**config.mk**
```make
export PLATFORM = ihp-sg13g2
export DESIGN_NAME = any1_alu_queue
export DESIGN_NICKNAME = d
export VERILOG_FILES = /design/src/rtl/any1_pkg.sv /design/src/rtl/any1_alu_queue_ram.sv /design/src/rtl/any1_alu_queue.sv
export SDC_FILE = /design/constraint.sdc
export NUM_CORES = 2
export LEC_CHECK = 0
export BUFFER_PORTS_ARGS = -buffer_cell sg13g2_buf_2
export CAP_MARGIN = 5
export CORE_ASPECT_RATIO = 1.1
export CORE_UTILIZATION = 55
export CTS_CLUSTER_DIAMETER = 200
export CTS_CLUSTER_SIZE = 8
export DETAILED_ROUTE_END_ITERATION = 10
export PLACE_DENSITY = 0.84
export SLEW_MARGIN = 20
export SYNTH_ARGS = -nofsm -noshare
export SYNTH_HDL_FRONTEND = slang
export SYNTH_HIERARCHICAL = 1
export SYNTH_SLANG_ARGS = --single-unit
```
**constraint.sdc**
```tcl
create_clock -name clk_i -period 4.63 [get_ports clk_i]
set_input_delay 0.926 -clock clk_i [delete_from_list [all_inputs] [get_ports clk_i]]
set_output_delay 0.926 -clock clk_i [all_outputs]
set_load 0.01 [all_outputs]
```
**src/rtl/any1_pkg.sv**
```systemverilog
// Shared types for the any1 core: operand/instruction types, the ALU record
// posted by issue logic, and the ALU queue entry (record minus write strobe).
package any1_pkg;

  typedef logic [63:0] Value;
  typedef logic [31:0] Instruction;

  localparam int ALUQ_DEPTH = 8;

  typedef struct packed {
    logic       wr;
    logic [5:0] rid;
    Instruction ir;
    Value       a;
    Value       b;
    Value       c;
    Value       d;
    Value       imm;
  } sALUrec;

  // 358-bit stored payload: everything in sALUrec except the strobe.
  typedef struct packed {
    logic [5:0] rid;
    Instruction ir;
    Value       a;
    Value       b;
    Value       c;
    Value       d;
    Value       imm;
  } sALUqEntry;

endpackage

```
**src/rtl/any1_alu_queue_ram.sv**
```systemverilog
// ALU queue storage: DEPTH x sALUqEntry, one synchronous write port and one
// asynchronous read port.
module any1_alu_queue_ram
  import any1_pkg::*;
#(
  parameter int DEPTH = ALUQ_DEPTH,
  localparam int AW   = $clog2(DEPTH)
) (
  input  logic          clk_i,
  input  logic          we_i,
  input  logic [AW-1:0] waddr_i,
  input  sALUqEntry     wdata_i,
  input  logic [AW-1:0] raddr_i,
  output sALUqEntry     rdata_o
);

  sALUqEntry mem [DEPTH];

  // NOTE: storage is deliberately not reset; the pointers decide what is valid,
  // and leaving the array out of reset lets it map onto plain RAM/LUT cells.
  always_ff @(posedge clk_i) begin
    if (we_i) mem[waddr_i] <= wdata_i;
  end

  assign rdata_o = mem[raddr_i];

endmodule

```
**src/rtl/any1_alu_queue.sv**
```systemverilog
// In-order ALU operation queue between issue and the integer ALU, with flush
// and occupancy flags. Optional empty-queue bypass: define ANY1_ALUQ_BYPASS_EN.
module any1_alu_queue
  import any1_pkg::*;
#(
  parameter int DEPTH        = ALUQ_DEPTH,
  parameter int AFULL_MARGIN = 2,
  localparam int AW          = $clog2(DEPTH),
  localparam int PW          = AW + 1
) (
  input  logic          clk_i,
  input  logic          rst_ni,
  input  logic          flush_i,
  input  sALUrec        rec_i,
  output logic          full_o,
  output logic          almost_full_o,
  output logic [PW-1:0] count_o,
  output logic          ovf_o,
  output logic          valid_o,
  input  logic          ready_i,
  output logic [5:0]    rid_o,
  output Instruction    ir_o,
  output Value          a_o,
  output Value          b_o,
  output Value          c_o,
  output Value          d_o,
  output Value          imm_o
);

  localparam int AFULL_INT = (DEPTH > AFULL_MARGIN) ? DEPTH - AFULL_MARGIN : 0;
  localparam logic [PW-1:0] AFULL_LEVEL = PW'(AFULL_INT);
  localparam logic [PW-1:0] FULL_LEVEL  = PW'(DEPTH);

  logic [PW-1:0] rd_ptr, wr_ptr, count_next;
  logic          empty, wr_accept, pop, byp_valid, byp_take;
  sALUqEntry     wr_entry, head, out_entry;

  assign wr_entry = '{rid: rec_i.rid, ir: rec_i.ir, a: rec_i.a, b: rec_i.b,
                      c: rec_i.c, d: rec_i.d, imm: rec_i.imm};

  assign empty = (rd_ptr == wr_ptr);

`ifdef ANY1_ALUQ_BYPASS_EN
  assign byp_valid = empty && rec_i.wr && !flush_i;
  assign byp_take  = byp_valid && ready_i;
`else
  assign byp_valid = 1'b0;
  assign byp_take  = 1'b0;
`endif

  // A bypassed record goes straight to the ALU and never occupies a slot.
  assign wr_accept  = rec_i.wr && !full_o && !flush_i && !byp_take;
  assign pop        = !empty && ready_i && !flush_i;
  assign count_next = count_o + PW'(wr_accept) - PW'(pop);

  any1_alu_queue_ram #(.DEPTH(DEPTH)) u_ram (
    .clk_i   (clk_i),
    .we_i    (wr_accept),
    .waddr_i (wr_ptr[AW-1:0]),
    .wdata_i (wr_entry),
    .raddr_i (rd_ptr[AW-1:0]),
    .rdata_o (head)
  );

  // NOTE: all state below uses non-blocking assignments so every register
  // samples the pre-edge values, independent of statement order.
  always_ff @(posedge clk_i or negedge rst_ni) begin
    if (!rst_ni) begin
      rd_ptr        <= '0;
      wr_ptr        <= '0;
      count_o       <= '0;
      full_o        <= 1'b0;
      almost_full_o <= 1'b0;
      ovf_o         <= 1'b0;
    end else if (flush_i) begin
      rd_ptr        <= '0;
      wr_ptr        <= '0;
      count_o       <= '0;
      full_o        <= 1'b0;
      almost_full_o <= 1'b0;
      ovf_o         <= 1'b0;
    end else begin
      if (wr_accept) wr_ptr <= wr_ptr + 1'b1;
      if (pop)       rd_ptr <= rd_ptr + 1'b1;
      count_o       <= count_next;
      full_o        <= (count_next == FULL_LEVEL);
      almost_full_o <= (count_next >= AFULL_LEVEL);
      // A full queue drops the write even if the head pops this cycle.
      ovf_o         <= rec_i.wr && full_o;
    end
  end

  assign valid_o   = !empty || byp_valid;
  assign out_entry = byp_valid ? wr_entry : head;

  assign rid_o = out_entry.rid;
  assign ir_o  = out_entry.ir;
  assign a_o   = out_entry.a;
  assign b_o   = out_entry.b;
  assign c_o   = out_entry.c;
  assign d_o   = out_entry.d;
  assign imm_o = out_entry.imm;

endmodule

```
# Yosys cells after proc, flatten, opt, wreduce, memory -nomap -nowiden

Memories as Yosys holds them, arrays and structs flattened.
Cells that the tools add are included.

Muxes and demuxes: 10
Reduce and logical (&&, ||, !) cells: 10
Eq/ne operators: 2
$add $sub $neg: 4
Magnitude comparators: 1

Operators by type and width:

| operator                                             | count |
|---|---|
| 2-to-1 mux 4 bit                                     | 5 |
| adder 4 x 1 -> 4 bit (second input constant)         | 2 |
| logical AND 1 bit                                    | 5 |
| 2-to-1 mux 1 bit                                     | 5 |
| adder 4 x 1 -> 4 bit                                 | 1 |
| == test 4 bit                                        | 1 |
| == test 4 bit (second input constant)                | 1 |
| >= comparator 4 x 3 -> 1 bit (second input constant) | 1 |
| nonzero test 2 bit                                   | 2 |
| subtractor 4 x 1 -> 4 bit                            | 1 |
| zero test 1 bit                                      | 3 |

Memories kept: 1
Output and inout port bits: 366
RAM bits: 2864
Bits in registers: 15
Logic and storage cells: 34
Input bits: 363

Memories:

| memory    | words | width | rd ports | clocked after memory_dff | wr ports | RTL line                 | RTL |
|---|---|---|---|---|---|---|---|
| u_ram.mem | 8     | 358   | 1        | 0                        | 1        | any1_alu_queue_ram.sv:17 | `sALUqEntry mem [DEPTH];` |

# Logic depth before layout (Yosys ltp)

Depth after elaboration: 7
Mapped depth: 12
Gate-level depth less buffers: 6

# By module

The synthesis kept the hierarchy.

By module, submodules not included:

| module             | seq. area each (sq um) | cells each | times used | area each (sq um) |
|---|---|---|---|---|
| any1_alu_queue_ram | 140303.9               | 7724       | 1          | 241239.0 |
| any1_alu_queue     | 734.8                  | 108        | 1          | 1729.1 |

# Worst setup path before layout

No wires, ideal clock.

Path type: input to register
Start point: input port flush_i
End point: memory u_ram/mem[2][267] (netlist name)
Slack: 2.495 ns
Arrival: 2.013 ns
Stages on the path: 12
Library setup time: 0.122 ns
Data required time: 4.508 ns
Path buffers: 6
Path through: buf_4 nor2b_2 nand2_1 inv_1 nand2b_1 buf_4 nor2_1 buf_8 buf_16 buf_16 buf_16 mux2_1

Cells in the longest elaborated chain, start to end: 4

Ends and longest elaborated chain:

| what                                   | RTL line                 | RTL |
|---|---|---|
| from (decl)                            | any1_alu_queue.sv:13     | `input logic flush_i,` |
| zero test 1 bit                        | any1_alu_queue.sv:52     | `assign wr_accept = rec_i.wr && !full_o && !flush_i && !byp_take;` |
| logical AND 1 bit                      | any1_alu_queue.sv:52     |  |
| net wr_accept                          | any1_alu_queue.sv:35     | `logic empty, wr_accept, pop, byp_valid, byp_take;` |
| 2-to-1 mux 1 bit                       | any1_alu_queue_ram.sv:22 | `if (we_i) mem[waddr_i] <= wdata_i;` |
| 2-to-1 mux 1 bit (not written as such) | any1_alu_queue_ram.sv:22 |  |
| to (decl)                              | any1_alu_queue_ram.sv:17 |  |

The timed path passes the listed nets, and every way through them passes these cells.

# Worst setup path in the final report

Start point: register rd_ptr[2]
End point: output port ir_o[12]

Cells in the longest elaborated chain, start to end: 1

Ends and longest elaborated chain:

| what                      | RTL line             | RTL |
|---|---|---|
| from (decl)               | any1_alu_queue.sv:34 | `logic [PW-1:0] rd_ptr, wr_ptr, count_next;` |
| from (signal assigned)    | any1_alu_queue.sv:84 | `if (pop) rd_ptr <= rd_ptr + 1'b1;` |
| memory read (8 x 358 bit) | --                   |  |
| to (decl)                 | any1_alu_queue.sv:22 | `output Instruction ir_o,` |

No other way between the ends.

==> results.sh <==
export IMPL_whs_ns=0.303
export IMPL_metal4RoutedLength_mm=6.61
export IMPL_syn_area_sq_mm=0.243
export IMPL_grt_pass1_wl_mm=669
export IMPL_startpoint_type="flop"
export IMPL_taps=0
export IMPL_worstPathArrival_ns=2.66
export IMPL_cp_num_buf_inv=6
export IMPL_slew_viol_final=0
export IMPL_cp_cell_sequence="buf_16 -> buf_1 -> buf_2 -> buf_1 -> buf_1 -> mux4_1 -> mux2_1 -> buf_2"
export IMPL_dp_hpwl_mm=342
export IMPL_wl_metal3_mm=198
export IMPL_yosysTopAreaCell="dfrbpq_1"
export IMPL_cts_buffer_depth=4
export IMPL_wl_per_cell_um=38.4
export IMPL_finalHoldViolations=0
export IMPL_ant_nets=0
export IMPL_core_rowCount=184
export IMPL_drive_gt1_share_pct=11.1
export IMPL_post_cts_setup_buffers=0
export IMPL_highest_layer="Metal5"
export IMPL_p_comb_share_pct=15.2
export IMPL_vdd_ir_drop_max_v=0.00403
export IMPL_fillCellCount=18299
export IMPL_grt_max_degree=17
export IMPL_slowest_delay_ns=0.43
export IMPL_chipHeight_um=732
export IMPL_fin_crit_ns=3.59
export IMPL_tightestPinTransition_ns=0.842
export IMPL_cts_max_level=6
export IMPL_worst_setup_path_endpoint="ir_o[12]"
export IMPL_synth_commonest_cells="3224 x mux2_1, 2879 x dfrbpq_1, 716 x mux4_1"
export IMPL_gp_congestion=0.547
export IMPL_cts_repair_resized=0
export IMPL_finalClockSkew_ns=0.0125
export IMPL_first_pass_iters=5
export IMPL_syn_inst=7832
export IMPL_seqCellArea_sq_mm=0.141
export IMPL_grt_overflow=0
export IMPL_synthTopCellsByArea="dfrbpq_1 58%, mux2_1 24%, mux4_1 11%"
export IMPL_r2r_slack_ns=1.89
export IMPL_viasPerCell=6.12
export IMPL_timing_worst_setup_path_type="reg -> out"
export IMPL_drc=0
export IMPL_synth_flop_cell="dfrbpq_1"
export IMPL_timing_max_cap_violations=0
export IMPL_p_per_area_mw_per_mm2=265
export IMPL_fmax_mhz=279
export IMPL_area_delta_synth_final_pct=16.5
export IMPL_worst_path_max_fanout=8
export IMPL_outcome="complete, but fails checks"
export IMPL_cp_required_ns=3.70
export IMPL_p_leak_nw=12100
export IMPL_cp_depth=8
export IMPL_avgSynthCellArea_sq_um=31.0
export IMPL_switchingPower_mw=14.0
export IMPL_r2r_start="full_o$_DFF_PN0_"
export IMPL_numCtsBuffers=441
export IMPL_r2r_end="u_ram/mem[3][68]$_DFFE_PP_"
export IMPL_cts_tree="built"
export IMPL_swShare_pct=18.7
export IMPL_endpoint_kind="output port"
export IMPL_io_buffers=728
export IMPL_cts_root_buf="buf_16"
export IMPL_setup_viol=0
export IMPL_relSlewSlack_pct=66.4
export IMPL_drtIter0Drc=3378
export IMPL_ios=729
export IMPL_wirelength_mm=455
export IMPL_yosys_warnings=4
export IMPL_rr_worst_depth=9
export IMPL_startpoint="rd_ptr[2]$_DFFE_PN0P_"
export IMPL_synth_seq_area_share_pct=58.0
export IMPL_antenna_found_initial=11
export IMPL_final_util_pct=64.3
export IMPL_crit_top_cell="buf_1"
export IMPL_cts_hold_buf=0
export IMPL_slowest_stage="buf_1"
export IMPL_nets=12189
export IMPL_hold_class="reg -> reg"
export IMPL_cp_top_family="buffers and inverters"
export IMPL_start_util_pct=55.2
export IMPL_tns_ns=0
export IMPL_grt_usage_pct=11.6
export IMPL_die_area_sq_mm=0.490
export IMPL_violations="max-fanout violations"
export IMPL_netlist_area_leader_share_pct=58.0
export IMPL_drv_fanout=1
export IMPL_period_share_pct=77.5
export IMPL_fp_dieW_um=669
export IMPL_sequentialPowerShare_pct=55.4
export IMPL_synthMostInstantiatedCell="mux2_1"
export IMPL_ys_types=35
export IMPL_clock_latency_ns=0.48
export IMPL_synth_seq_cells=2879
export IMPL_core_area_sq_mm=0.440
export IMPL_rsz0062_at_grt="false"
export IMPL_multiInputGateArea_sq_mm=0.0867
export IMPL_cts_sinks=2879
export IMPL_grt_pass1_vias=81315
export IMPL_clkTransAtPathRegs_ns=0.02
export IMPL_clockPowerShare_pct=29.4
export IMPL_wl_metal2_mm=250
export IMPL_p_int_mw=61.0
export IMPL_dr_total_vias=72543
==> cell usage in the layout (no fill, tap or decap), types with 9 or more instances in the layout <==
cell type / n
buf_1: 757
buf_2: 812
buf_4: 18
mux4_1: 716
mux2_1: 3224
buf_8: 12
buf_16: 466
inv_1: 9
nor2_1: 20
dfrbpq_1: 2879
tiehi: 2864
==> cell type report <==
type	count	area share, %
multi-input cells	4031	30.6
clock inverters	1	0.00192
repair buffers	1600	4.75
tie cells	2864	7.34
clock buffers	465	7.45
inverters	9	0.0218
diodes	1	0.00192
flip-flops and latches	2879	49.8
==> cell families (layout without fill, tap and decap cells) <==
logic type      Yosys count  in the layout  share of synthesized area [%]
simple gates             64             64                          0.245
other cells               1           2865                        0.00299
xor+xnor                 11             11                         0.0657
buf+inv                 921           2075                           6.26
flops                  2879           2879                           58.0
mux                    3941           3941                           35.3
compound gates           15             15                         0.0620
==> flip-flops by register name (all words and copies together) (netlist names) <==
signal         flops
u_ram/mem       2864
count_o            4
rd_ptr             4
wr_ptr             4
almost_full_o      1
full_o             1
ovf_o              1
==> per-stage QoR <==
| step | instance area (sq um) | worst slack (ns) | cells | power, mW |
|---|---|---|---|---|
| after global placement | 262000 | 0.942 | 11383 | 52.7 |
| after floorplan | 264000 | 2.49 | 10695 | 48.9 |
| final | 283000 | 1.04 | 11850 | 75.1 |
| after detailed placement | 262000 | 0.915 | 11383 | 53.1 |
| after global routing | 283000 | 0.724 | 11850 | 77.1 |
| after CTS | 283000 | 0.799 | 11849 | 75.1 |
==> how the worst min path moves through the flow <==
stage	cells after the start	endpoint	slack, ns	start
after floorplan	1	wr_ptr[3]$_DFFE_PN0P_	0.28	wr_ptr[3]$_DFFE_PN0P_
after global placement	1	wr_ptr[3]$_DFFE_PN0P_	0.29	wr_ptr[3]$_DFFE_PN0P_
after detailed placement	1	wr_ptr[3]$_DFFE_PN0P_	0.30	wr_ptr[3]$_DFFE_PN0P_
after CTS	1	wr_ptr[3]$_DFFE_PN0P_	0.31	wr_ptr[3]$_DFFE_PN0P_
after global routing	1	u_ram/mem[5][15]$_DFFE_PP_	0.32	u_ram/mem[5][15]$_DFFE_PP_
final	1	wr_ptr[3]$_DFFE_PN0P_	0.30	wr_ptr[3]$_DFFE_PN0P_
==> power groups by stage <==
stage | sequential [mW] | combinational [mW] | clock (mW)
floorplan | 41.1 | 7.85 | 0
global placement | 41.5 | 11.1 | 0
detailed placement | 41.8 | 11.3 | 0
CTS | 41.6 | 11.5 | 22.1
global route | 41.9 | 12.3 | 23.0
finish | 41.6 | 11.4 | 22.1
==> per-layer routing <==
| layer | global-route usage, % | vias up |
|---|---|---|
| Metal4 | 0.168 | 28 |
| Metal1 | - | 37201 |
| Metal3 | 18.4 | 785 |
| Metal5 | 0 | - |
| Metal2 | 28.5 | 34529 |
Note: power is estimated with default switching activity, not from simulation.
